===== config.mk =====
export PLATFORM = asap7
export DESIGN_NAME = data_sync_arbiter
export DESIGN_NICKNAME = d
export VERILOG_FILES = /design/src/rtl/sync_arb_pkg.sv /design/src/rtl/sync_arb_picker.sv /design/src/rtl/data_sync_arbiter.sv
export SDC_FILE = /design/constraint.sdc
export NUM_CORES = 1
export LEC_CHECK = 0
export ABC_AREA = 1
export BUFFER_PORTS_ARGS = -buffer_cell BUFx4_ASAP7_75t_R
export CORE_UTILIZATION = 50
export CORNER = BC
export CTS_BUF_LIST = BUFx4_ASAP7_75t_R
export DETAILED_ROUTE_END_ITERATION = 6
export GPL_TIMING_DRIVEN = 0
export PLACE_DENSITY = 0.78
export REMOVE_ABC_BUFFERS = 1
export SLEW_MARGIN = 20
export SYNTH_ARGS = -nofsm -noshare
export SYNTH_HDL_FRONTEND = slang
export SYNTH_SLANG_ARGS = --single-unit

===== constraint.sdc =====
# times in ps, capacitances in fF
create_clock -name clk_i -period 190 [get_ports clk_i]
set_clock_uncertainty 15 [all_clocks]
set_input_delay 28.5 -clock clk_i [delete_from_list [all_inputs] [get_ports clk_i]]
set_output_delay 28.5 -clock clk_i [all_outputs]
set_load 0.5 [all_outputs]

===== src/rtl/sync_arb_pkg.sv =====
// ============================================================================
// Module      : sync_arb_pkg
// Description : Shared types and sizing helpers for the synchronizer arbiter.
// Revision    : 1.0 - initial release
// ============================================================================
`default_nettype none

package sync_arb_pkg;

    typedef enum logic [1:0] {
        ST_IDLE = 2'd0,
        ST_HOLD = 2'd1,
        ST_GAP  = 2'd2
    } state_t;

    function automatic int idx_width(input int n);
        return (n <= 1) ? 1 : $clog2(n);
    endfunction

    // Counter loads HOLD-1 / GAP-1, so clog2 of the larger value suffices.
    function automatic int cnt_width(input int hold, input int gap);
        int m;
        m = (hold > gap) ? hold : gap;
        return (m <= 1) ? 1 : $clog2(m);
    endfunction

endpackage

`default_nettype wire


===== src/rtl/sync_arb_picker.sv =====
// ============================================================================
// Module      : sync_arb_picker
// Description : Combinational winner selection. Round-robin starting after
//               the pointer when SYNC_ARB_RR_EN is defined, else fixed
//               priority (lowest index wins).
// Revision    : 1.0 - initial release
// ============================================================================
`default_nettype none

module sync_arb_picker
    import sync_arb_pkg::*;
#(
    parameter int NUM_REQ = 4,
    parameter int IDX_W   = 2
) (
    input  logic [NUM_REQ-1:0] req_i,
`ifdef SYNC_ARB_RR_EN
    input  logic [IDX_W-1:0]   ptr_i,
`endif
    output logic [NUM_REQ-1:0] onehot_o,
    output logic [IDX_W-1:0]   idx_o,
    output logic               any_o
);

`ifdef SYNC_ARB_RR_EN
    logic found;

    always_comb begin
        found = 1'b0;
        idx_o = '0;
        for (int k = 1; k <= NUM_REQ; k++) begin
            int c;
            c = (int'(ptr_i) + k) % NUM_REQ;
            if (!found && req_i[c]) begin
                found = 1'b1;
                idx_o = IDX_W'(c);
            end
        end
    end
`else
    always_comb begin
        idx_o = '0;
        for (int k = NUM_REQ - 1; k >= 0; k--) begin
            if (req_i[k]) begin
                idx_o = IDX_W'(k);
            end
        end
    end
`endif

    always_comb begin
        any_o    = |req_i;
        onehot_o = '0;
        if (any_o) begin
            onehot_o[idx_o] = 1'b1;
        end
    end

endmodule

`default_nettype wire


===== src/rtl/data_sync_arbiter.sv =====
// ============================================================================
// Module      : data_sync_arbiter
// Description : Shares one bus-synchronizer channel among NUM_REQ requesters:
//               grant, hold data/enable HOLD_CYCLES, then force an enable-low
//               gap. Macro SYNC_ARB_RR_EN selects round-robin arbitration.
// Revision    : 1.0 - initial release
// ============================================================================
`default_nettype none

module data_sync_arbiter
    import sync_arb_pkg::*;
#(
    parameter int NUM_REQ     = 4,
    parameter int BUS_WIDTH   = 8,
    parameter int HOLD_CYCLES = 5,
    parameter int GAP_CYCLES  = 2
) (
    input  logic                           clk_i,
    input  logic                           rst_i,
    input  logic [NUM_REQ-1:0]             req_i,
    input  logic [NUM_REQ*BUS_WIDTH-1:0]   req_data_i,
    output logic [NUM_REQ-1:0]             gnt_o,
    output logic [idx_width(NUM_REQ)-1:0]  active_id_o,
    output logic                           busy_o,
    output logic [BUS_WIDTH-1:0]           unsync_bus_o,
    output logic                           bus_enable_o
);

    localparam int IDX_W = idx_width(NUM_REQ);
    localparam int CNT_W = cnt_width(HOLD_CYCLES, GAP_CYCLES);

    state_t               state_q, state_d;
    logic [CNT_W-1:0]     cnt_q, cnt_d;
    logic [BUS_WIDTH-1:0] bus_q, bus_d;
    logic                 be_q, be_d;
    logic [NUM_REQ-1:0]   gnt_q, gnt_d;
    logic [IDX_W-1:0]     id_q, id_d;
    logic                 busy_q, busy_d;

    logic [NUM_REQ-1:0]   pick_onehot;
    logic [IDX_W-1:0]     pick_idx;
    logic                 pick_any;

`ifdef SYNC_ARB_RR_EN
    logic [IDX_W-1:0]     ptr_q, ptr_d;
`endif

    sync_arb_picker #(
        .NUM_REQ (NUM_REQ),
        .IDX_W   (IDX_W)
    ) u_picker (
        .req_i    (req_i),
`ifdef SYNC_ARB_RR_EN
        .ptr_i    (ptr_q),
`endif
        .onehot_o (pick_onehot),
        .idx_o    (pick_idx),
        .any_o    (pick_any)
    );

    always_comb begin
        state_d = state_q;
        cnt_d   = cnt_q;
        bus_d   = bus_q;
        be_d    = be_q;
        gnt_d   = '0;
        id_d    = id_q;
        busy_d  = busy_q;
`ifdef SYNC_ARB_RR_EN
        ptr_d   = ptr_q;
`endif
        case (state_q)
            ST_IDLE: begin
                be_d = 1'b0;
                if (pick_any) begin
                    bus_d   = req_data_i[int'(pick_idx)*BUS_WIDTH +: BUS_WIDTH];
                    be_d    = 1'b1;
                    gnt_d   = pick_onehot;
                    id_d    = pick_idx;
                    busy_d  = 1'b1;
                    cnt_d   = CNT_W'(HOLD_CYCLES - 1);
                    state_d = ST_HOLD;
`ifdef SYNC_ARB_RR_EN
                    ptr_d   = pick_idx;
`endif
                end
            end
            ST_HOLD: begin
                if (cnt_q == '0) begin
                    be_d    = 1'b0;
                    cnt_d   = CNT_W'(GAP_CYCLES - 1);
                    state_d = ST_GAP;
                end else begin
                    cnt_d = cnt_q - CNT_W'(1);
                end
            end
            ST_GAP: begin
                if (cnt_q == '0) begin
                    busy_d  = 1'b0;
                    state_d = ST_IDLE;
                end else begin
                    cnt_d = cnt_q - CNT_W'(1);
                end
            end
            default: begin
                state_d = ST_IDLE;
                be_d    = 1'b0;
                busy_d  = 1'b0;
            end
        endcase
    end

    always_ff @(posedge clk_i) begin
        if (rst_i) begin
            state_q <= ST_IDLE;
            cnt_q   <= '0;
            bus_q   <= '0;
            be_q    <= 1'b0;
            gnt_q   <= '0;
            id_q    <= '0;
            busy_q  <= 1'b0;
        end else begin
            state_q <= state_d;
            cnt_q   <= cnt_d;
            bus_q   <= bus_d;
            be_q    <= be_d;
            gnt_q   <= gnt_d;
            id_q    <= id_d;
            busy_q  <= busy_d;
        end
    end

`ifdef SYNC_ARB_RR_EN
    // Pointer resets to the last index so requester 0 is searched first.
    always_ff @(posedge clk_i) begin
        if (rst_i) begin
            ptr_q <= IDX_W'(NUM_REQ - 1);
        end else begin
            ptr_q <= ptr_d;
        end
    end
`endif

    assign gnt_o        = gnt_q;
    assign active_id_o  = id_q;
    assign busy_o       = busy_q;
    assign unsync_bus_o = bus_q;
    assign bus_enable_o = be_q;

endmodule

`default_nettype wire

After elaboration in Yosys (flattened, before gate mapping)
Index checks and enable logic that the tools add are counted.
- flip-flop bits (word level): 21
- bits of input ports: 38
- output and inout bits: 16
- logic and storage cells: 51
- bitwise logic cells: 4
- equality and inequality tests: 6
- $add $sub $neg: 1
- shifts and indexed selects: 1
- magnitude comparators: 2
- muxes and demuxes: 19
- reduce and logical (&&, ||, !) cells: 11
- operator list (cell ; number):
    $shiftx 32x6->8 ; 1
    $mux 2 ; 7
    $mux 3 ; 3
    $pmux 3 s3 ; 1
    $reduce_and 3->1 ; 3
    $ne 2x2->1 const B ; 4
    $pmux 1 s3 ; 2
    $pmux 2 s3 ; 1
    $mux 1 ; 4
    $not 1->1 ; 4
    $reduce_and 2->1 ; 2
    $reduce_or 4->1 ; 1
    $logic_not 3->1 ; 1
    $lt 2x3->1 const B ; 1
    $reduce_bool 3->1 ; 1
    $reduce_or 3->1 ; 1
    $sub 3x1->3 const B ; 1
    $demux 1 s2 ; 1
    $eq 2x1->1 const B ; 1
    $eq 2x2->1 const B ; 1
    $ge 2x1->1 const B ; 1
    $logic_not 2->1 ; 1
    $logic_and 1x1->1 ; 1

Longest topological paths before layout
Gate-level depths: netlist (run 1).
- word-level depth: 8
- gate-level depth with buffers: 8
- gate-level depth less buffers: 6

Modules after synthesis
A second synthesis (run 1) with hierarchy kept.
- cell total of the unflattened synthesis: 164
- area, all modules: 19.479 um2
- modules (own cells, without submodules) (module ; area each (um2) ; times used ; cells each):
    data_sync_arbiter ; 18.283 ; 1 ; 151
    sync_arb_picker ; 1.196 ; 1 ; 13

Worst setup path before layout (run 1)
OpenSTA, ideal clock, no wires.
- path type: register -> register
- start point: reg state_q[1]
- end point: reg bus_q[4] (netlist: unsync_bus_o[4])
- arrival time: 131.4 ps
- slack: 28.3 ps
- clock period less this slack: 161.7 ps
- setup time: 15.4 ps
- stages on the path, launching flop included: 7
- path buffers: 1
- cells stage by stage: DFFHQNx1 > AND2x2 > AND2x4 > INVx3 > BUFx6f > AO21x1 > AOI21x1
- longest elaborated chain between the ends: 2
- ends and longest elaborated chain (what ; RTL line ; RTL):
    start, declared ; data_sync_arbiter.sv:32 ; state_t state_q, state_d;
    start signal, assigned ; data_sync_arbiter.sv:123 ; state_q <= state_d;
    $logic_not 2->1 ; data_sync_arbiter.sv:72 ; case (state_q)
    $reduce_and 2->1 (no source line) ; n/a ;
    end signal, assigned ; data_sync_arbiter.sv:125 ; bus_q <= bus_d;
    end, declared ; data_sync_arbiter.sv:34 ; logic [BUS_WIDTH-1:0] bus_q, bus_d;
No other way between the ends.
A chain may end at the register's enable or synchronous reset.

Worst setup path after layout (run 1)
- start point: in req_i[3]
- end point: reg bus_q[2] (netlist: unsync_bus_o[2])
- longest elaborated chain between the ends: 5
- elaborated cells on any way between the ends: 7
- classes of those cells: shift (1); mux (4); reduce/logical (2)
- ends and longest elaborated chain (what ; RTL line ; RTL):
    start, declared ; data_sync_arbiter.sv:20 ; input logic [NUM_REQ-1:0] req_i,
    $mux 2 (4 in a row) ; sync_arb_picker.sv:44 ; if (req_i[k]) begin
    $shiftx 32x6->8 ; data_sync_arbiter.sv:76 ; bus_d = req_data_i[int'(pick_idx)*BUS_WIDTH +: BUS_WIDTH];
Parallel ways exist; a longest one is shown, timed or not.

==> results of run 1 <==
-- worst max path at each step --
stage / end / depth (start not counted)
floorplan: unsync_bus_o[0] / 6
global placement: unsync_bus_o[2] / 7
detailed placement: unsync_bus_o[4] / 7
CTS: unsync_bus_o[4] / 8
global route: unsync_bus_o[4] / 8
finish: unsync_bus_o[2] / 8
-- where the power goes --
group	internal [mW]	total (mW)	switching (mW)
Sequential	0.252	0.292	0.0395
Clock	0.0504	0.0987	0.0483
Combinational	0.177	0.371	0.194
-- routing by layer --
layer  global-route usage  routed length, um
M2                  0.152                152
M3                  0.137                200
M4                 0.0276                 41
M5                 0.0305                 23
M6                      0                  0
M7                      0                  0
-- registers in the layout, indices dropped and copies added (netlist names) --
register and cells:
gnt_o 4, state_q 2, busy_o 1, bus_enable_o 1, cnt_q 3, active_id_o 2, unsync_bus_o 8
-- final cells by class --
class / count / share of cell area
timing repair buffer: 57 / 0.200
inverter: 30 / 0.0516
clock buffer: 4 / 0.0143
sequential: 21 / 0.215
tap: 48 / 0.0490
multi-input combinational: 119 / 0.471
-- critical path: cells and delay by family --
family	cells	cell delay, ps
AOI/OAI and AO/OA	3	93
and+or+nand+nor	2	27
buffers and inverters	3	37
-- through the flow --
| stage | hold slack (ps) | TNS (ps) |
|---|---|---|
| after global routing | 4.87 | 0 |
| final | 4.73 | 0 |
| after floorplan | 8.23 | 0 |
| after global placement | 21.1 | -139 |
| after CTS | 4.36 | 0 |
| after detailed placement | 22.1 | -169 |
-- cells by family after synthesis --
logic type,after synthesis,synth area share
AOI/OAI and AO/OA,70,0.343
and+or+nand+nor,49,0.255
buffers and inverters,40,0.129
DFF,21,0.273
-- placed cells by master (no fill, tap or decap) --
| cell | instances |
|---|---|
| NAND2x2 | 1 |
| INVx3 | 1 |
| NAND3x1 | 17 |
| NOR2x1 | 15 |
| OA211x2 | 1 |
| AND2x4 | 1 |
| OA21x2 | 3 |
| NOR2x2 | 1 |
| BUFx2 | 4 |
| AOI21x1 | 32 |
| AND5x1 | 1 |
| NAND2x1 | 6 |
| BUFx4 | 57 |
| OR2x2 | 1 |
| AND3x1 | 4 |
| INVx8 | 1 |
| OAI21x1 | 18 |
| INVx2 | 2 |
| AOI22x1 | 1 |
| AND2x2 | 2 |
| DFFHQNx1 | 21 |
| AO21x1 | 15 |
| INVx1 | 26 |
==> reports/metrics.cfg, run 1 <==
[outcome]
status = finished clean

[drt]
finalWirelength_um = 418
num_vias = 1669
dr.pass1.iters = 2
drc = 0
wire_per_inst_um = 1.50
vias_per_cell = 5.98
antenna_left = 0
drtIter0Drc = 20

[layout]
nNetsFinal = 270
regArea_um2 = 6.12
num_antenna_cells = 0
nFillCells = 234
drive_above_1_share = 0.325
area_growth_pct = 27.1
multi_input_area_um2 = 13.4
design_area_um2 = 28.5
final_util = 0.663
instances_no_fill = 279

[min_path]
worstHoldStart = req_data_i[1]
hold_path_class = in -> reg
hold-path-endpoint = unsync_bus_o[1]
min_path_cells = 5

[clocking]
numCtsBuffers = 3
clk_pin_slew_ps = 16
ctsHoldBuffers = 4
cts_root_buf = BUFx4
cts_tree = done
clock_path_buffers = 2
cts.sinks = 21
clock_latency_ps = 38
postCtsSetupBuffers = 0
cts_resized = 0
clock_tree.htree_level_count = 1

[grt]
track_usage = 0.0712
grt_pass1_wl_um = 715
grt_max_degree = 19
grt_pass1_vias = 1664
grt_overflow = 0

[synthesis]
yosys.area.top_type_share = 0.273
yosys.cell_count.top_type = AOI21x1
synth_top_cell_by_area = DFFHQNx1
yosys_most_used_dff = DFFHQNx1
synth_cell_types = 24
syn_inst = 180
synth_common_cells = AOI21x1 (32), INVx1 (26), DFFHQNx1 (21), OAI21x1 (18), NAND3x1 (17)
syn_area_um2 = 22.5
synth_area_leaders = DFFHQNx1 (27%), AOI21x1 (17%), NAND3x1 (12%), OAI21x1 (9.3%), AO21x1 (5.8%)
yosysSeqAreaShare = 0.273
synth-seq-cells = 21
yosys_warnings = 1
avgSynthCellArea_um2 = 0.125
synth-async-reset-ratio = 0

[power]
leakagePower_nw = 16.2
power.total_mw = 0.761
power.density_nw_per_um2 = 26700
vdd_ir_drop_max_v = 0.00480

[sta]
fin_crit_ps = 177
relSlewSlack = 0.489
finalSetupViolCount = 0
drv_slew = 0
hold_viol = 0
worst_slack_ps = 12.7
worst_slew_pin_slew_ps = 163
period_share = 0.933
max_freq_ghz = 5.64
rsz0062_at_grt = no

[worst_setup_path]
crit_arrival_ps = 192
critPathMaxStageDelay_ps = 70
path_common_cell = AOI21x1
path_class = in -> reg
r2r_start = state_q[1]
cp-startpoint = req_i[3]
startpoint_type = input pin
crit_chain = BUFx2, BUFx4, INVx1, OAI21x1, NAND3x1, AOI21x1, NOR2x1, AOI21x1
required_ps = 205
rr_worst_depth = 5
path_max_fanout = 17
critPathCaptureType = register
critPathSlowestCell = OAI21x1
timing.rr.end = unsync_bus_o[4]
reg2reg_slack_ps = 13

[floorplanning]
core_region_area_um2 = 43.0
boundaryPins = 54
fp.dieArea_um2 = 75.7
die_w_um = 8.70
floorplan.initialDensity = 0.522
rows = 24
die_h_um = 8.70

[place]
placed_cell_area_um2 = 27.8
port-buffer-count = 53
globalplace.congestion = 0.503
dp_slack_ps = -20.7
dpl.hpwl_um = 357
placed_cells = 271

[flow_run]
max-cap-violations = 0

Power figures use the tool's default switching activity.
==> inputs of run 2 (changes only) <==
Settings changed: CORE_ASPECT_RATIO set to 0.9, CORE_UTILIZATION 50 to 45, CTS_CLUSTER_DIAMETER set to 10, PLACE_DENSITY 0.78 to 0.72.
==> run 2 against run 1 <==
  * Core utilization down 6.8 points
  * Global-route usage down 0.55 points
  * Final area unchanged
  * Cell count unchanged
  * Setup slack better by 1.7 ps
  * Power up 0.17%
  * Critical endpoint is now unsync_bus_o[6]
==> reports/metrics.cfg, run 2 (synthesized netlist as in run 1, its figures left out) <==
[outcome]
status = finished clean

[drt]
antenna_left = 0  ; unchanged
dr.pass1.iters = 2  ; unchanged
finalWirelength_um = 417  ; -0.24%
drtIter0Drc = 35  ; +75%
wire_per_inst_um = 1.49  ; -0.24%
vias_per_cell = 5.92  ; -0.96%
num_vias = 1653  ; -0.96%
drc = 0  ; unchanged

[sta]
max_freq_ghz = 5.70  ; +0.99%
hold_slack_ps = 4.41  ; -0.318 ps
worst_slew_pin_slew_ps = 165  ; +1.68 ps
rsz0062_at_grt = no
worst_slack_ps = 14.4  ; +1.73 ps
hold_viol = 0  ; unchanged
setup_tns_ps = 0  ; unchanged
fin_crit_ps = 176  ; -1.73 ps
finalSetupViolCount = 0  ; unchanged
relSlewSlack = 0.484  ; -0.00525
drv_slew = 0  ; unchanged
period_share = 0.924  ; -0.00910

[place]
port-buffer-count = 53  ; unchanged
dpl.hpwl_um = 335  ; -6.1%
dp_slack_ps = -19.1  ; +1.65 ps
placed_cells = 271  ; unchanged
globalplace.congestion = 0.521  ; +3.6%
placed_cell_area_um2 = 27.8  ; unchanged

[worst_setup_path]
path_max_fanout = 17  ; unchanged
required_ps = 206  ; about the same
critPathCaptureType = register
crit_arrival_ps = 191  ; about the same
crit_chain = BUFx2, BUFx4, INVx1, OAI21x1, NAND3x1, AOI21x1, NOR2x1, AOI21x1
path_class = in -> reg
critPathMaxStageDelay_ps = 72  ; +2 ps
path_common_cell = AOI21x1
critPathSlowestCell = OAI21x1
startpoint_type = input pin

[grt]
gr-usage-m3 = 0.114  ; -0.0224
top_usage_layer = M2
use_m2 = 0.146  ; -0.00644
track_usage = 0.0657  ; -0.00550
grt_overflow = 0  ; unchanged
grt_pass1_vias = 1655  ; -0.54%
grt_max_degree = 19  ; unchanged
grt_pass1_wl_um = 706  ; -1.3%
grtUsagem4 = 0.0342  ; +0.00669

[layout]
area_growth_pct = 27.1  ; unchanged
drive_above_1_share = 0.325  ; unchanged
layout_common_cells = BUFx4 (57), AOI21x1 (32), INVx1 (26)
instances_no_fill = 279  ; unchanged
num_antenna_cells = 0  ; unchanged
nFillCells = 282  ; +21%
final_common_cell = BUFx4
nNetsFinal = 270  ; unchanged
largest_reg_flops = 8  ; unchanged
design_area_um2 = 28.5  ; unchanged

[floorplanning]
core_region_area_um2 = 47.9  ; +11%
floorplan.initialDensity = 0.469  ; -0.0533
die_w_um = 9.45  ; +8.6%
fp.dieArea_um2 = 82.2  ; +8.6%
rows = 24  ; unchanged
die_h_um = 8.70  ; unchanged
boundaryPins = 54  ; unchanged

[power]
power.density_nw_per_um2 = 26700  ; +0.17%
vdd_ir_drop_max_v = 0.00503  ; +4.7%
leakagePower_nw = 16.2  ; unchanged

[clocking]
cts_tree = done
numCtsBuffers = 3  ; unchanged
clock_path_buffers = 2  ; unchanged
cts_root_buf = BUFx4
cts.sinks = 21  ; unchanged
clock_latency_ps = 39  ; about the same
clock_tree.htree_level_count = 1  ; unchanged
clk_pin_slew_ps = 17  ; about the same

[min_path]
hold_path_class = in -> reg

[flow_run]
max-cap-violations = 0  ; unchanged

-- run 2: final timing paths --
check | depth (start not counted) | startpoint | slack, ps | to
worst min-delay path | 3 | req_i[2] | 4 | gnt_o[2]
worst max register to register | 5 | state_q[1] | 16 | unsync_bus_o[2]
worst max-delay path | 8 | req_i[3] | 14 | unsync_bus_o[6]
worst min register to register | 1 | active_id_o[0] | 21 | active_id_o[0]
-- run 2: worst max-delay path: cells and delay by family --
family	cells	cell delay [ps]
buffers and inverters	3	37
and+or+nand+nor	2	25
AOI/OAI and AO/OA	3	95
-- run 2: routing by layer --
metal  wire [um]  vias up
M3           177       92
M5            27        0
M1             -      697
M7             0        -
M2           159      832
M6             0        0
M4            52       32
-- run 2: cell type report --
| type | instances | area [um^2] | share of cell area |
|---|---|---|---|
| clock buffer | 4 | 0.408 | 0.0143 |
| inverter | 30 | 1.47 | 0.0516 |
| multi-input combinational | 119 | 13.4 | 0.471 |
| sequential | 21 | 6.12 | 0.215 |
| tap | 48 | 1.40 | 0.0490 |
| timing repair buffer | 57 | 5.70 | 0.200 |
-- run 2: per-stage QoR --
step                utilization  power [mW]
global route              0.595       0.790
CTS                       0.595       0.766
finish                    0.595       0.762
global placement          0.581       0.667
floorplan                     -       0.547
detailed placement        0.581       0.667
-- run 2: report_power, final --
part           switching (mW)  internal (mW)
registers              0.0393          0.252
clock network          0.0504         0.0504
logic                   0.194          0.177
total                   0.283          0.479
-- run 2: what timing repair did --
item,in CTS,in global routing
hold buffers,4,0
setup buffers,0,0
endpoints found under the hold margin,8,0
resized for setup,0,0
==> inputs of run 3 (changes only) <==
Settings changed: CORE_ASPECT_RATIO 0.9 to 0.7.
==> run 3 against run 2 <==
  * Sequential power is essentially flat
  * Cell count fell by 2.2%
  * Sequential cell count did not move
  * Core utilization grew 0.23 points
  * Clock power is essentially flat
  * Sequential share of layout area rose by 0.13 points
  * Count of clock-buffer cells in the layout is the same
  * Power is essentially flat
  * Register-to-register slack barely moved
  * Global-route usage is 0.090 points lower
  * Fmax is 1.8% lower
  * Wire length rose by 2.6%
==> reports/metrics.cfg, run 3 (synthesized netlist as in run 1, its figures left out) <==
[sta]
max_freq_ghz = 5.60  ; -1.8%
period_share = 0.941  ; +0.0167
hold_slack_ps = 3.18  ; -1.24 ps
hold_viol = 0  ; unchanged
drv_slew = 0  ; unchanged
rsz0062_at_grt = no
worst_slew_pin_slew_ps = 170  ; +4.97 ps
worst_slack_ps = 11.3  ; -3.17 ps
fin_crit_ps = 179  ; +3.17 ps
finalSetupViolCount = 0  ; unchanged
relSlewSlack = 0.468  ; -0.0155

[flow_run]
max-cap-violations = 0  ; unchanged

[place]
placed_cell_area_um2 = 27.7  ; -0.63%
port-buffer-count = 53  ; unchanged
dpl.hpwl_um = 334  ; -0.21%
dp_slack_ps = -20.4  ; -1.29 ps
globalplace.congestion = 0.529  ; +1.5%

[worst_setup_path]
r2r_start = state_q[1]
rr_worst_depth = 5  ; unchanged
startpoint_type = input pin
required_ps = 206  ; about the same
timing.rr.end = unsync_bus_o[7]
crit_arrival_ps = 195  ; +4 ps
path_class = in -> reg
critPathCaptureType = register
reg2reg_slack_ps = 15  ; about the same
path_max_fanout = 17  ; unchanged

[drt]
num_vias = 1650  ; -0.18%
wl_m2_um = 184  ; +16%
wl_m3_um = 167  ; -5.6%
finalWirelength_um = 428  ; +2.6%
dr.pass1.iters = 3  ; +1
wl_m4_um = 45  ; -13%
antenna_left = 0  ; unchanged
vias_per_cell = 6.04  ; +2.0%
drtIter0Drc = 23  ; -34%
wire_per_inst_um = 1.57  ; +4.9%
drc = 0  ; unchanged

[layout]
drive_above_1_share = 0.325  ; unchanged
design_area_um2 = 28.4  ; -0.61%
layout_common_cells = BUFx4 (57), AOI21x1 (32), INVx1 (26)
nNetsFinal = 270  ; unchanged
final_util = 0.598  ; +0.00235
largest_reg_flops = 8  ; unchanged
nFillCells = 264  ; -6.4%
final_common_cell = BUFx4
num_antenna_cells = 0  ; unchanged
area_growth_pct = 26.3

[floorplanning]
fp.dieArea_um2 = 82.6  ; +0.50%
die_h_um = 7.91  ; -9.1%
boundaryPins = 54  ; unchanged
core_region_area_um2 = 47.5  ; -1.0%
floorplan.initialDensity = 0.473  ; +0.00475
die_w_um = 10.4  ; +11%
rows = 21  ; -13%

[clocking]
ctsHoldBuffers = 4  ; unchanged
cts_root_buf = BUFx4
cts.sinks = 21  ; unchanged
clock_tree.htree_level_count = 1  ; unchanged
postCtsSetupBuffers = 0  ; unchanged
cts_tree = done
clk_pin_slew_ps = 17  ; about the same
cts_resized = 0  ; unchanged
clock_latency_ps = 39  ; about the same
numCtsBuffers = 3  ; unchanged
clock_path_buffers = 2  ; unchanged

[min_path]
hold_path_class = in -> reg
hold-path-endpoint = unsync_bus_o[5]
worstHoldStart = req_data_i[5]
min_path_cells = 5  ; +2

[power]
power.density_nw_per_um2 = 26900  ; +0.60%
power.total_mw = 0.762  ; about the same
leakagePower_nw = 16.2  ; unchanged
vdd_ir_drop_max_v = 0.00683  ; +36%

[grt]
grt_pass1_vias = 1519  ; -8.2%
grt_overflow = 0  ; unchanged
track_usage = 0.0648  ; -0.000901
grt_pass1_wl_um = 684  ; -3.1%
grt_max_degree = 19  ; unchanged

[outcome]
status = finished clean

## run 3: metal layers
layer  track usage  vias to the layer above  part of all wire
M7               0                        -                 0
M6               0                        0                 0
M5          0.0211                        0             0.070
M4          0.0355                       33              0.11
M3           0.109                       90              0.39
M2           0.153                      830              0.43
M1               -                      697                 -
## run 3: final cells by class
type	instances	area, um^2	area share
Clock buffer	4	0.408	0.0144
Inverter	30	1.47	0.0519
Multi-Input combinational cell	119	13.4	0.474
Sequential cell	21	6.12	0.216
Tap cell	42	1.22	0.0432
Timing Repair Buffer	57	5.70	0.201
## run 3: per-stage QoR
step | std cells | TNS, ps
after global placement | 265 | -174
after detailed placement | 265 | -176
final | 273 | 0
after floorplan | 170 | 0
after global routing | 273 | 0
after CTS | 273 | 0
## run 3: worst max path at each step
stage	start	end	slack, ps	cells past startpoint
2_1_floorplan	req_i[3]	unsync_bus_o[0]	16	6
3_3_place_gp	req_i[3]	unsync_bus_o[1]	-20	7
3_5_place_dp	req_i[3]	unsync_bus_o[1]	-20	7
4_1_cts	req_i[3]	unsync_bus_o[1]	13	8
5_1_grt	req_i[3]	unsync_bus_o[1]	6	8
6_report	req_i[3]	unsync_bus_o[1]	11	8
## run 3: report_power, final
part | switching [mW] | leakage (nW) | internal [mW] | total, mW
Clock | 0.0499 | 0.304 | 0.0504 | 0.100
Combinational | 0.193 | 12.5 | 0.177 | 0.370
Sequential | 0.0399 | 3.38 | 0.252 | 0.292
Total | 0.283 | 16.2 | 0.479 | 0.762
## run 3: critical path: stages
cell	delay, ps
BUFx2	10
BUFx4	20
INVx1	8
OAI21x1	70
NAND3x1	14
AOI21x1	14
NOR2x1	12
AOI21x1	9
